<file path="src/rtl/sine_cmd_pkg.sv">
// Shared constants and types for the UART command controller of the sine-PWM generator.
package sine_cmd_pkg;

  // Decimal accumulator width: holds five digits (99999) plus saturation headroom.
  localparam int ACC_W = 17;
  localparam logic [ACC_W-1:0] ACC_SAT = '1;

  // ASCII codes recognised by the parser
  localparam logic [7:0] CH_F   = 8'h46;
  localparam logic [7:0] CH_S   = 8'h53;
  localparam logic [7:0] CH_G   = 8'h47;
  localparam logic [7:0] CH_CR  = 8'h0D;
  localparam logic [7:0] CH_LF  = 8'h0A;
  localparam logic [7:0] CH_0   = 8'h30;
  localparam logic [7:0] CH_9   = 8'h39;
  localparam logic [7:0] CH_ACK = 8'h4B;
  localparam logic [7:0] CH_NAK = 8'h45;

  typedef enum logic [1:0] {ST_IDLE, ST_NUM, ST_APPLY, ST_RESP} state_t;
  typedef enum logic [1:0] {OP_F, OP_S, OP_G} op_t;

  function automatic logic is_term(input logic [7:0] b);
    return (b == CH_CR) || (b == CH_LF);
  endfunction

endpackage

</file>
<file path="src/rtl/ascii_dec_accum.sv">
// ASCII decimal digit accumulator: value = value*10 + digit, saturating, with digit count.
module ascii_dec_accum
  import sine_cmd_pkg::*;
(
  input  logic             clk1,
  input  logic             rst,
  input  logic             clear,
  input  logic             step,
  input  logic [7:0]       din,
  output logic [ACC_W-1:0] value,
  output logic [2:0]       count,
  output logic             is_digit
);

  // Wide enough that 0x1FFFF*10 + 9 cannot overflow before the saturation test
  logic [ACC_W+3:0] next_val;

  assign is_digit = (din >= CH_0) && (din <= CH_9);
  // Digits 0x30..0x39 carry their value in the low nibble
  assign next_val = {4'b0, value} * (ACC_W+4)'(10) + {{(ACC_W){1'b0}}, din[3:0]};

  // Accumulate one digit per step; count sticks at 7 so it can never wrap back to a legal value
  always_ff @(posedge clk1) begin
    if (rst || clear) begin
      value <= '0;
      count <= '0;
    end else if (step && is_digit) begin
      value <= (next_val > {4'b0, ACC_SAT}) ? ACC_SAT : next_val[ACC_W-1:0];
      if (count != 3'd7) count <= count + 3'd1;
    end
  end

endmodule

</file>
<file path="src/rtl/sine_cmd_ctrl.sv">
// Command parser for the sine-PWM generator: decodes F/S/G commands from the UART byte
// stream, defers divider updates to a LUT wrap (or timeout) and answers with 'K' or 'E'.
module sine_cmd_ctrl
  import sine_cmd_pkg::*;
#(
  parameter int DIV_W         = 16,
  parameter int DIV_DEFAULT   = 1600,
  parameter int DIV_MIN       = 64,
  parameter int DIV_MAX       = 50000,
  parameter int APPLY_TIMEOUT = 2500000
) (
  input  logic             clk1,
  input  logic             rst,
  input  logic [7:0]       rx_data,
  input  logic             rx_valid,
  input  logic             tx_busy,
  output logic [7:0]       tx_data,
  output logic             tx_en,
  input  logic             lut_wrap,
  output logic [DIV_W-1:0] div_out,
  output logic             div_load,
  output logic             pwm_en,
  output logic             cmd_err
);

  localparam int TMO_W = (APPLY_TIMEOUT > 2) ? $clog2(APPLY_TIMEOUT) : 1;
  localparam logic [TMO_W-1:0] TMO_LAST = TMO_W'(APPLY_TIMEOUT - 1);

  state_t           state;
  op_t              op;
  logic [7:0]       resp;
  logic [TMO_W-1:0] tmo;

  logic [ACC_W-1:0] acc;
  logic [2:0]       dig_cnt;
  logic             is_digit;
  logic             acc_clear;
  logic             acc_step;
  logic             rx_term;
  logic             in_range;

  assign rx_term   = is_term(rx_data);
  assign in_range  = (acc >= ACC_W'(DIV_MIN)) && (acc <= ACC_W'(DIV_MAX));
  assign acc_clear = (state == ST_IDLE) && rx_valid && (rx_data == CH_F);
  // A sixth digit is not stepped in; the FSM rejects it instead
  assign acc_step  = (state == ST_NUM) && rx_valid && (op == OP_F) && (dig_cnt < 3'd5);

  ascii_dec_accum u_accum (
    .clk1     (clk1),
    .rst      (rst),
    .clear    (acc_clear),
    .step     (acc_step),
    .din      (rx_data),
    .value    (acc),
    .count    (dig_cnt),
    .is_digit (is_digit)
  );

  // Command FSM with timeout counter and all registered outputs
  always_ff @(posedge clk1) begin
    if (rst) begin
      state    <= ST_IDLE;
      op       <= OP_F;
      resp     <= 8'h00;
      tmo      <= '0;
      div_out  <= DIV_W'(DIV_DEFAULT);
      div_load <= 1'b0;
      pwm_en   <= 1'b1;
      tx_data  <= 8'h00;
      tx_en    <= 1'b0;
      cmd_err  <= 1'b0;
    end else begin
      div_load <= 1'b0;
      tx_en    <= 1'b0;
      cmd_err  <= 1'b0;
      case (state)
        ST_IDLE: begin
          if (rx_valid) begin
            if (rx_data == CH_F) begin
              op    <= OP_F;
              state <= ST_NUM;
            end else if (rx_data == CH_S) begin
              op    <= OP_S;
              state <= ST_NUM;
            end else if (rx_data == CH_G) begin
              op    <= OP_G;
              state <= ST_NUM;
            end else if (!rx_term) begin
              // Stray byte between commands: flag it but stay silent
              cmd_err <= 1'b1;
            end
          end
        end
        ST_NUM: begin
          if (rx_valid) begin
            if (acc_step && is_digit) begin
              // digit absorbed by the accumulator
            end else if (rx_term && (op == OP_S)) begin
              pwm_en <= 1'b0;
              resp   <= CH_ACK;
              state  <= ST_RESP;
            end else if (rx_term && (op == OP_G)) begin
              pwm_en <= 1'b1;
              resp   <= CH_ACK;
              state  <= ST_RESP;
            end else if (rx_term && (op == OP_F) && (dig_cnt != 3'd0) && in_range) begin
              if (!pwm_en) begin
                // Generator stopped: no period to protect, load right away
                div_out  <= acc[DIV_W-1:0];
                div_load <= 1'b1;
                resp     <= CH_ACK;
                state    <= ST_RESP;
              end else begin
                tmo   <= '0;
                state <= ST_APPLY;
              end
            end else begin
              cmd_err <= 1'b1;
              resp    <= CH_NAK;
              state   <= ST_RESP;
            end
          end
        end
        ST_APPLY: begin
          if (rx_valid) cmd_err <= 1'b1;
          if (!pwm_en || lut_wrap || (tmo == TMO_LAST)) begin
            div_out  <= acc[DIV_W-1:0];
            div_load <= 1'b1;
            resp     <= CH_ACK;
            state    <= ST_RESP;
          end else begin
            tmo <= tmo + 1'b1;
          end
        end
        ST_RESP: begin
          if (rx_valid) cmd_err <= 1'b1;
          if (!tx_busy) begin
            tx_data <= resp;
            tx_en   <= 1'b1;
            state   <= ST_IDLE;
          end
        end
        default: state <= ST_IDLE;
      endcase
    end
  end

endmodule
</file>
<file path="config.mk">
export PLATFORM = ihp-sg13g2
export DESIGN_NAME = sine_cmd_ctrl
export DESIGN_NICKNAME = d
export VERILOG_FILES = /design/src/rtl/sine_cmd_pkg.sv /design/src/rtl/ascii_dec_accum.sv /design/src/rtl/sine_cmd_ctrl.sv
export SDC_FILE = /design/constraint.sdc
export NUM_CORES = 1
export LEC_CHECK = 0
export ABC_AREA = 1
export BUFFER_PORTS_ARGS = -buffer_cell sg13g2_buf_2
export CAP_MARGIN = 40
export CORE_ASPECT_RATIO = 0.7
export CORE_UTILIZATION = 40
export CTS_BUF_LIST = sg13g2_buf_4 sg13g2_buf_8
export DETAILED_ROUTE_END_ITERATION = 16
export REMOVE_ABC_BUFFERS = 1
export SKIP_LAST_GASP = 1
export SYNTH_ARGS = -nofsm -noshare
export SYNTH_HDL_FRONTEND = slang
export SYNTH_SLANG_ARGS = --single-unit
</file>
<file path="constraint.sdc">
create_clock -name clk1 -period 2.7 [get_ports clk1]
set_input_delay 0 -clock clk1 [delete_from_list [all_inputs] [get_ports clk1]]
set_output_delay 0 -clock clk1 [all_outputs]
set_load 0.05 [all_outputs]
</file>
; Word-level counts from Yosys, hierarchy flattened
; Index checks and enable logic that the tools add are counted.
[totals]
reg_bits = 82
out_inout_bits = 28
wordCells = 148
[op_classes]
n_addsub = 3
multipliers = 1
n_lt_le_gt_ge = 6
n_eq_ne = 25
muxes = 64
bitwise = 3
n_reduce_logical = 34
[ops]
columns = cell, n
row1 = 2-to-1 mux 22 bit, 7
row2 = 2-to-1 mux 16 bit, 7
row3 = 2-to-1 mux 8 bit, 7
row4 = case mux 22 bit (2 select lines), 1
row5 = case mux 16 bit (2 select lines), 1
row6 = 2-to-1 mux 2 bit, 14
row7 = "equality test 8 x 7 -> 1 bit, second input constant", 3
row8 = "adder 22 x 1 -> 22 bit, second input constant", 1
row9 = "equality test 22 bit, second input constant", 1
row10 = 2-to-1 mux 1 bit, 22
row11 = adder 21 x 4 -> 21 bit, 1
row12 = "> comparator 21 x 17 -> 1 bit, second input constant", 1
row13 = "multiplier 17 x 3 -> 20 bit, second input constant", 1
row14 = "!= test 2 bit, second input constant", 10
row15 = ">= comparator 17 x 7 -> 1 bit, second input constant", 1
row16 = "<= comparator 17 x 16 -> 1 bit, second input constant", 1
row17 = 2-to-1 mux 17 bit, 1
row18 = "equality test 8 x 4 -> 1 bit, second input constant", 2
row19 = case mux 8 bit (2 select lines), 1
row20 = AND reduction 8 bit, 2
row21 = logical AND 1 bit, 13
row22 = ">= comparator 8 x 6 -> 1 bit, second input constant", 1
row23 = "<= comparator 8 x 6 -> 1 bit, second input constant", 1
row24 = case mux 2 bit (4 select lines), 1
row25 = other kinds (22), 35

; Longest topological paths before layout
; Gate-level depths: netlist of run 1.
[depth]
ltp_word = 11
ltp_mapped = 24

; Hierarchy
; Synthesis of run 1 repeated with hierarchy kept, for this count alone.
[hier_totals]
cells_unflattened = 633
area_unflattened_um2 = 8505.9
[modules_own_cells]
columns = mod, n_inst, cells_each, area_each_um2, seq_area_each_um2
row1 = sine_cmd_ctrl, 1, 351, 5025.9, 2547.4
row2 = ascii_dec_accum, 1, 282, 3480.0, 979.8

; Least setup slack after synthesis of run 1
; OpenSTA, ideal clock, no wires.
[synth_timing]
path_kind = register to register
from = register u_accum.value[0]
to = register u_accum.value[10]
t_arrival_ns = 1.776
setup_slack_ns = 0.805
path_stages_with_launch = 21
path_cell_list = dfrbpq_1 buf_8 nand2_2 o21ai_1 a21oi_2 nor2_2 nand3_1 nor2b_2 nand2_2 nor2_2 nand2_2 nor2b_2 nand2_2 nor2_2 nand3_1 inv_2 nand2_2 nand2_2 buf_16 nor2_2 nor2_2
[synth_between]
elab_chain_cells = 4
[synth_lines]
columns = element, line
row1 = from (decl), ascii_dec_accum.sv:10  ; output logic [ACC_W-1:0] value,
row2 = from (signal assigned), ascii_dec_accum.sv:28  ; value <= (next_val > {4'b0, ACC_SAT}) ? ACC_SAT : next_val[ACC_W-1:0];
row3 = multiplier 17 x 3 -> 20 bit *, ascii_dec_accum.sv:20  ; assign next_val = {4'b0, value} * (ACC_W+4)'(10) + {{(ACC_W){1'b0}}, din[3:0]};
row4 = adder 21 x 4 -> 21 bit *, ascii_dec_accum.sv:20
row5 = > comparator 21 x 17 -> 1 bit, ascii_dec_accum.sv:28
row6 = 2-to-1 mux 17 bit *, ascii_dec_accum.sv:28
; Mark *: on every way between the ends. The rest lies on a longest branch, timed or not.
; A chain may end at the register's enable or synchronous reset.

; Final worst setup path of run 1
[layout_timing]
from = register u_accum.value[3]
to = register u_accum.value[0]
[layout_between]
elab_chain_cells = 4
[layout_lines]
columns = element, line
row1 = multiplier 17 x 3 -> 20 bit, ascii_dec_accum.sv:20
row2 = adder 21 x 4 -> 21 bit, ascii_dec_accum.sv:20
row3 = > comparator 21 x 17 -> 1 bit, ascii_dec_accum.sv:28
row4 = 2-to-1 mux 17 bit, ascii_dec_accum.sv:28
; Every way passes these cells.

==> results of run 1 <==
[Yosys cell counts]
library cell | number | area [um2]
nor2_2 | 23 | 250
or2_1 | 1 | 9.07
nor2b_1 | 25 | 227
nor3_1 | 35 | 318
dfrbpq_1 | 72 | 3530
buf_1 | 19 | 138
tiehi | 1 | 7.26
buf_2 | 7 | 63.5
nor4_1 | 8 | 87.1
xnor2_1 | 29 | 421
and3_1 | 1 | 12.7
a221oi_1 | 2 | 29.0
nor2b_2 | 2 | 25.4
inv_2 | 4 | 29.0
inv_1 | 81 | 441
nand3b_1 | 3 | 38.1
and2_1 | 3 | 27.2
buf_4 | 3 | 43.5
nand2_2 | 10 | 109
buf_16 | 1 | 45.4
nand2_1 | 75 | 544
nor2_1 | 87 | 631
nand3_1 | 45 | 408
tielo | 1 | 7.26
nand2b_1 | 4 | 36.3
o21ai_1 | 49 | 445
xor2_1 | 10 | 145
a21oi_1 | 55 | 499
inv_4 | 1 | 10.9
a21oi_2 | 2 | 29.0
nand4_1 | 7 | 76.2
buf_8 | 3 | 70.8
a21o_1 | 1 | 12.7
[logic make-up (layout without fill, tap and decap cells)]
logic type	after synthesis	in the layout	share of synthesized area, %
flip-flops	72	72	40.2
AO/OA/AOI/OAI	109	109	11.6
other	2	75	0.166
XOR/XNOR	39	39	6.46
AND/OR/NAND/NOR	329	329	31.9
buffers and inverters	119	174	9.61
[registers in the layout (all words and copies together) (netlist names)]
name           flops
div_out           16
tx_en              1
resp               3
cmd_err            1
u_accum.value     17
u_accum.count      3
tx_data            3
tmo               22
pwm_en             1
op                 2
div_load           1
state              2
[power breakdown]
| group | switching, mW | total [mW] | internal (mW) |
|---|---|---|---|
| logic | 0.338 | 0.473 | 0.135 |
| clock network | 0.311 | 0.779 | 0.467 |
| registers | 0.0323 | 1.60 | 1.56 |
[final cells by class]
type	count	area, um2	share of cell area (%)
tie cells	75	544	5.49
clock inverters	8	43.5	0.439
multi-input cells	477	4380	44.1
clock buffers	17	401	4.04
flip-flops and latches	72	3530	35.6
inverters	86	481	4.85
repair buffers	63	544	5.49
[worst min-delay path: cells and delay by family]
kind	cells	cell delay, ns
compound gates	2	0.13
simple gates	1	0.07
buf+inv	1	0.06
[routing by layer]
metal	wire (um)	part of all wire, %	up-vias
Metal1	-	-	2382
Metal5	0	0	-
Metal2	7830	48	1965
Metal3	7910	49	88
Metal4	477	2.9	0
[layout by cell type, fill, tap and decap left out, drive strengths merged, types with 7 or more instances in the layout]
cell	n
xor2	10
xnor2	29
nor3	35
a21oi	57
o21ai	49
inv	94
nand3	45
nand2	85
nor2	110
tiehi	72
dfrbpq	72
nand4	7
buf	78
nor2b	27
nor4	8
[how the worst max path moves through the flow]
stage / cells after the start / from / endpoint
final: 19 / u_accum.value[3] / u_accum.value[0]
after global routing: 19 / u_accum.value[5] / u_accum.value[3]
after CTS: 19 / u_accum.value[0] / u_accum.value[0]
after detailed placement: 19 / u_accum.value[0] / u_accum.value[0]
after global placement: 19 / u_accum.value[0] / u_accum.value[3]
after floorplan: 18 / u_accum.value[0] / u_accum.value[0]
==> metrics, run 1 <==
library cells used by synthesis 33; GRT Overall Usage around 7%; max-slew violations 0; Initial Util about two fifths; CTS clk-pin slew, worst paths about 0.03 ns; RSZ-0062 raised after global routing false; Num CTS Buffers 17; die area around 34000 um2; # resized after CTS 0; CP peak stage delay ~0.28 ns; largest net degree at the start of global routing 17; post-DP HPWL between 10 and 15 mm; pre-CTS setup slack between 0.3 and 0.4 ns; clk buf depth 2; worst-margin pin slew 0.279 ns; max_slew headroom roughly 89%; antenna violations before repair 0; dpl cell area ~9400 um2; GP Congestion 0.445; RR Startpoint u_accum.value[3]; LEAKAGE between 700 and 800 nW; final worst setup slack roughly 0.35 ns; sequential share of the synthesized area 40.2%; final non-filler cell total between 700 and 800; # Post-CTS Setup Buffers 0; dpl cells 771; Min-Delay Path Depth 4; Worst Path Arrival 2.45 ns; Final Skew roughly 0.0051 ns; CTS tree done; hold path startpoint tx_busy; status finished, violations left; Final Instance Area ~9900 um2; final-report hold violation count 0; setup TNS 0 ns; CORE AREA ~21000 um2; yosys warns 1; WL per Instance about 20 um; WP buf/inv 2; FF+latch count, synth approximately 70; Tcrit/Tclk final 86.9%; hold endpoint state[1]; Max VDD drop between 0.009 and 0.01 V; Worst R2R Path Depth 19; critical-path maximum fanout 8; Crit. End Element flop; Metal2 GRT Util roughly 16%; max-fanout violation count 1; CP Launch Type flop; CTS H-Tree Depth 4; Final min period ~2.3 ns; Rows 32; IO buf count 37; ANT nets after route 0; P&R area growth vs syn 13.2%; HP Class input pin to flop; R2R Path End u_accum.value[0]; DR vias/cell 5.56; via count approximately 4400; fill count around 1300; # hold bufs at CTS 2; pwr dens between 200 and 300 nW/um2; CP delay by family, top simple AND/OR/NAND/NOR gates; Antenna Cells 0; tightest hold margin between 0.06 and 0.07 ns; max_cap viols 0; Setup CP Type flop to flop; Syn Std Cell Area about 8800 um2; r2r setup slk ~0.35 ns; CTS sink count 72; Post-Route WL approximately 16 mm; Clk Latency, worst-skew pair ~0.23 ns; drt pass-1 iters 4; share of post-route cells with drive strength above 1 about 12%; fmax about 0.43 GHz; PnR Total Power about 2.8 mW; Cells after Synth between 600 and 700; GRT busiest layer Metal2; vias in the first global route around 4600; Die Wd ~210 um; Final setup viols 0; die height between 150 and 200 um; critical path's slowest cell dfrbpq_1; IO Pins 41; Mean Syn Cell Area ~13 um2; final net count 805; root cell of the clock tree buf_8; GRT Metal4 Usage less than 1%; fin util between 40% and 50%; Tapcells 0; CP required between 2 and 3 ns; residual overflow from global routing 0; DRC errors left 0; worst-path cell chain xnor2_1 -> xor2_1 -> nand2_1 -> nand2_1 -> nand2_1 -> xnor2_1 -> nand2_2 -> nor2_2 -> nand2_2 -> nor2b_2 -> nand2_2 -> nor2_2 -> nand3_1 -> inv_2 -> nand2_2 -> nand2_2 -> buf_1 -> nor2_1 -> nor2_1; first-pass GRT wire length approximately 27 mm; failing checks fanout limit; GRT Metal3 Usage approximately an eighth; Most Frequent Cell on Critical Path nand2_2; drt first-iter violations 183
Power figures use the tool's default switching activity.
==> run 2: changes to the inputs <==
Settings changed: CORE_ASPECT_RATIO 0.7 to 1.4, CORE_MARGIN set to 25, SYNTH_HIERARCHICAL set to 1.
==> run 2 against run 1 <==
The flow still finishes with violations (fanout limit). Synthesized area decreased by 2.9%. Final cell count down 3.0%. Via count shrank 3.3%. Combinational power decreased by 19%. Hold slack gained 0.043 ns. Highest routed layer unchanged. Design area decreased by 0.75%. Routed wire length shrank 1.4%. Non-clock buffer count did not move. Clock-buffer cell count did not move. Register-to-register slack better by 0.02 ns. Sequential cell count is the same.
==> metrics, run 2 <==
status finished, violations left; failing checks fanout limit; DR vias/cell about 5.5; library cells used by synthesis 35; Cells after Synth 633; sw frac between 20% and 30%; CTS H-Tree Depth 4; Clock Power Share between 20 and 30%; share of Yosys cell area claimed by the top area cell type ~41%; worst-margin pin slew between 0.3 and 0.4 ns; max_cap viols 0; share of post-route cells with drive strength above 1 12.0%; fin util around 47%; yosys warns 4; IO buf count 37; Final min period roughly 2.3 ns; P_int 2.12 mW; Antenna Cells 0; Switching Power around 0.6 mW; IO Pins just over 40; pwr dens between 200 and 300 nW/um2; Worst Path Arrival about 2.4 ns; setup TNS 0 ns; CTS tree done; final-report hold violation count 0; RSZ-0062 raised after global routing false; Max VDD drop 0.00539 V; simple-gate share of the synthesized area between 20 and 30%; Post-Route WL 16.0 mm; sequential share of the synthesized area between 40% and 50%; Synth area leader dfrbpq_1; Rows 45; largest net degree at the start of global routing 17; Compound-Gate Fraction of Synth Area between 10% and 20%; max-fanout violation count 1; die area 38600 um2; drt first-iter violations roughly 220; Crit. End Element flop; GRT Overall Usage about 5.7%; die height 223 um; Sequential Power Share about 58%; Num CTS Buffers 17; vias in the first global route between 4000 and 5000; Worst setup startpoint u_accum/value[1]; DRC errors left 0; hold path startpoint rx_data[4]; WL per Instance around 21 um; root cell of the clock tree buf_8; drt pass-1 iters 4; Final Skew slightly below 0.005 ns; final worst setup slack ~0.38 ns; fmax 0.431 GHz; max FFs per register 22; Syn Std Cell Area approximately 8500 um2; CTS sink count 72; HP Class input pin to flop; mux cell area share after synthesis 0%; clk buf depth 2; Final setup viols 0; FF+latch count, synth 72; P&R area growth vs syn 15.8%; ANT nets after route 0; max-slew violations 0; CP Launch Type flop; synth top area cells dfrbpq_1 (41%), nand2_1 (7.1%), a21oi_1 (6.5%); Tapcells 0; GP Congestion about 0.46; residual overflow from global routing 0; LEAKAGE between 700 and 800 nW; combinational power share around 14%; commonest non-fill, non-tap cells in the layout inv_1 (90), nand2_1 (83), dfrbpq_1 (72), tiehi (72), nor2_1 (69); via count 4289; RR Startpoint u_accum/value[1]; Regs by FF count tmo (22), u_accum/value (17), div_out (16); post-synthesis xor/xnor area fraction around 7.7%; max_slew headroom between 80% and 90%; r2r setup slk approximately 0.38 ns; CP required roughly 2.8 ns; pre-CTS setup slack 0.410 ns; CTS clk-pin slew, worst paths 0.03 ns; antenna violations before repair 0; Mean Syn Cell Area ~13 um2; # Post-CTS Setup Buffers 0; largest family of logic cells by synthesized area simple AND/OR/NAND/NOR gates; most common cell in the netlist nand2_1; prevailing post-synth register cell dfrbpq_1; commonest non-fill, non-tap cell in the layout inv_1; Biggest register tmo; first-pass GRT wire length 25.8 mm; Tcrit/Tclk final between 80% and 90%; post-DP HPWL around 13 mm; Setup CP Type flop to flop; critical-path maximum fanout 8; most frequent cells after synthesis nand2_1 (83), inv_1 (82), dfrbpq_1 (72), nor2_1 (69), a21oi_1 (61); Die Wd approximately 170 um; CORE AREA ~21000 um2; Initial Util roughly two fifths; final net count ~800; Clk Latency, worst-skew pair 0.23 ns
[run 2: timing repair]
item	CTS	global route
hold buffers	3	0
hold endpoints to repair	5	0
gates resized for setup	0	0
[run 2: power by group through the flow]
stage	Sequential (mW)	Combinational (mW)	Clock, mW
floorplan	1.65	0.194	0
global placement	1.58	0.376	0
detailed placement	1.59	0.383	0
CTS	1.57	0.386	0.797
global route	1.58	0.426	0.840
finish	1.57	0.384	0.775
[run 2: path summary, 6_finish.rpt]
check                     end  cells after the start
min reg2reg           resp[0]                      2
max reg2reg  u_accum/value[2]                     20
min                     op[0]                      5
max          u_accum/value[2]                     20
[run 2: stage by stage]
stage | total power [mW] | cells | hold WS (ns) | instance area, um2
2_1_floorplan | 1.84 | 686 | 0.0527 | 8850
3_3_place_gp | 1.96 | 746 | 0.184 | 9350
3_5_place_dp | 1.97 | 746 | 0.183 | 9350
4_1_cts | 2.76 | 774 | 0.0908 | 9850
5_1_grt | 2.84 | 774 | 0.135 | 9850
6_report | 2.73 | 774 | 0.108 | 9850
[run 2: per-layer routing]
metal   part of all wire, %  routed length (um)  global-route usage [%]
Metal5                    0                   0                       0
Metal4                  2.5                 407                       0
Metal3                   35                5630                    7.21
Metal2                   62                9960                    17.0
[run 2: critical path, cell delays in order, from the launching register on]
cell      delay, ns
dfrbpq_1       0.26
xor2_1         0.16
nand2b_1       0.10
nand2_1        0.07
a21oi_1        0.11
nor2b_2        0.09
nand3_1        0.17
nor2_2         0.09
nand2_2        0.09
nor2b_2        0.07
nand2_2        0.08
nor2b_2        0.08
nand2_2        0.08
nor2b_2        0.07
nand3_1        0.16
inv_2          0.05
nand2_2        0.05
nand2_2        0.04
nor2_2         0.07
buf_1          0.19
a21oi_1        0.10
[run 2: final cells by class]
cell class,instances,area [um2]
Fill cell,1303,11000
Multi-Input combinational cell,456,4330
Sequential cell,72,3530
Timing Repair Buffer,63,552
Tie cell,75,544
Inverter,83,454
Clock buffer,17,401
Clock inverter,8,43.5
[run 2: cells by family after synthesis]
family,count (synthesis)
flip-flops,72
XOR/XNOR,45
AO/OA/AOI/OAI,132
other,3
buffers and inverters,102
AND/OR/NAND/NOR,279
==> run 3: changes to the inputs <==
Settings changed: CORE_UTILIZATION 40 to 51, CTS_CLUSTER_DIAMETER set to 50, PLACE_DENSITY set to 0.71.
Clock period 2.7 ns to 2.81 ns, I/O delays scaled along.
==> run 3 against run 2 <==
The run still ends with fanout limit unresolved. Die area is 16% lower. Hold slack lost 0.099 ns. Combinational power fell by 5%. Setup slack better by 0.094 ns. Clock skew about the same. Sequential power decreased by 4%. Final cell count fell by 0.39%. Global-route usage is 1.0 points higher. Critical endpoint is now u_accum/value[0]. Largest cell class unchanged. Highest routed layer is now Metal5.
==> metrics, run 3 (same netlist as run 2, synthesis figures left out) <==
ANT nets after route 0; critical-path maximum fanout 8; root cell of the clock tree buf_8; drt first-iter violations ~270; WL per Instance ~20 um; commonest non-fill, non-tap cell in the layout inv_1; fmax approximately 0.43 GHz; residual overflow from global routing 0; final net count between 700 and 800; max-fanout violation count 1; CP delay by family, top simple AND/OR/NAND/NOR gates; max_slew headroom between 80% and 90%; GRT Overall Usage just under 7%; DR vias/cell 5.63; CORE AREA 16400 um2; die area about 32000 um2; WP buf/inv 2; IO buf count 37; commonest non-fill, non-tap cells in the layout inv_1 (90), nand2_1 (83), dfrbpq_1 (72), tiehi (72), nor2_1 (69); worst-margin pin slew 0.306 ns; Final Skew about 0.0046 ns; failing checks fanout limit; Tcrit/Tclk final roughly 83%; CTS tree done; Crit. End Element flop; drt pass-1 iters 5; Worst Path Arrival approximately 2.4 ns; final-report hold violation count 0; Setup CP Type flop to flop; HP Class input pin to flop; final worst setup slack roughly 0.47 ns; status finished, violations left; Post-Route WL between 15 and 20 mm; max-slew violations 0; worst-path cell chain xor2_1 -> nand2b_1 -> nand2_1 -> a21oi_1 -> nor2b_2 -> nand3_1 -> nor2_2 -> nand2_2 -> nor2b_2 -> nand2_2 -> nor2b_2 -> nand2_2 -> nor2b_2 -> nand3_1 -> inv_2 -> nand2_2 -> nand2_2 -> nor2_2 -> buf_1 -> a21oi_1; CP required ~2.9 ns; LEAKAGE 445 nW; antenna violations before repair 0; IO Pins just over 40; critical path's slowest cell dfrbpq_1; Final setup viols 0; setup TNS 0 ns; RSZ-0062 raised after global routing false; Most Frequent Cell on Critical Path nand2_2; CTS clk-pin slew, worst paths roughly 0.030 ns; first-pass GRT wire length 25.6 mm; pre-CTS setup slack between 0.5 and 0.6 ns; Tapcells 0; PnR Total Power between 2 and 3 mW; via count 4344; Die Wd 159 um; Num CTS Buffers 17; CTS sink count roughly 70; Regs by FF count tmo (22), u_accum/value (17), div_out (16); max FFs per register 22; Final min period around 2.3 ns; post-DP HPWL approximately 13 mm; Rows 40; Biggest register tmo; max_cap viols 0; clk buf depth 2; DRC errors left 0; CP peak stage delay between 0.2 and 0.3 ns; GP Congestion around 0.50; CTS H-Tree Depth 4; largest net degree at the start of global routing 17; pwr dens ~270 nW/um2; CP Launch Type flop; Initial Util between 50 and 60%; P&R area growth vs syn 15.3%; Clk Latency, worst-skew pair roughly 0.23 ns; vias in the first global route 4156; share of post-route cells with drive strength above 1 12.1%; die height between 200 and 250 um; Max VDD drop approximately 0.0045 V; Antenna Cells 0
-- run 3: routing by layer --
layer,track usage (%),up-vias,wire (um)
Metal1,-,2325,-
Metal2,19.3,1895,9460
Metal3,8.74,122,5680
Metal4,0.221,2,623
Metal5,0,-,6
-- run 3: metrics by stage --
stage / instances / cell area [um2] / hold slack [ns] / util, %
final: 771 / 9810 / 0.00834 / 59.8
after global routing: 771 / 9810 / 0.0143 / 59.8
after CTS: 771 / 9810 / 0.00188 / 59.8
after detailed placement: 745 / 9350 / 0.241 / 57.0
after global placement: 745 / 9350 / 0.231 / 57.0
after floorplan: 686 / 8850 / 0.0527 / -
-- run 3: what timing repair did --
action / in CTS / in global routing
setup buffers: 0 / 0
resized for setup: 0 / 0
endpoints found under the hold margin: 1 / 0
hold buffers: 1 / 0
-- run 3: layout make-up --
type,count,area [um2]
repair buffers,60,512
clock buffers,17,401
fillers,935,6600
multi-input cells,456,4330
flip-flops and latches,72,3530
clock inverters,8,43.5
inverters,83,454
tie cells,75,544
-- run 3: report_power, final --
| group | switching, mW | internal [mW] |
|---|---|---|
| clock network | 0.281 | 0.448 |
| logic | 0.259 | 0.106 |
| registers | 0.0305 | 1.48 |
| total | 0.570 | 2.03 |
-- run 3: tightest hold or removal path: stages --
cell and delay (ns):
buf_2 0.07, inv_1 0.07, nor3_1 0.06
-- run 3: worst paths after layout --
kind                                       start  slack (ns)  depth (start not counted)                to
worst max-delay path            u_accum/value[1]        0.47                         20  u_accum/value[0]
worst min-delay path                    rx_valid       0.008                          3           cmd_err
worst max register to register  u_accum/value[1]        0.47                         20  u_accum/value[0]
worst min register to register        tx_data[2]        0.28                          2        tx_data[2]
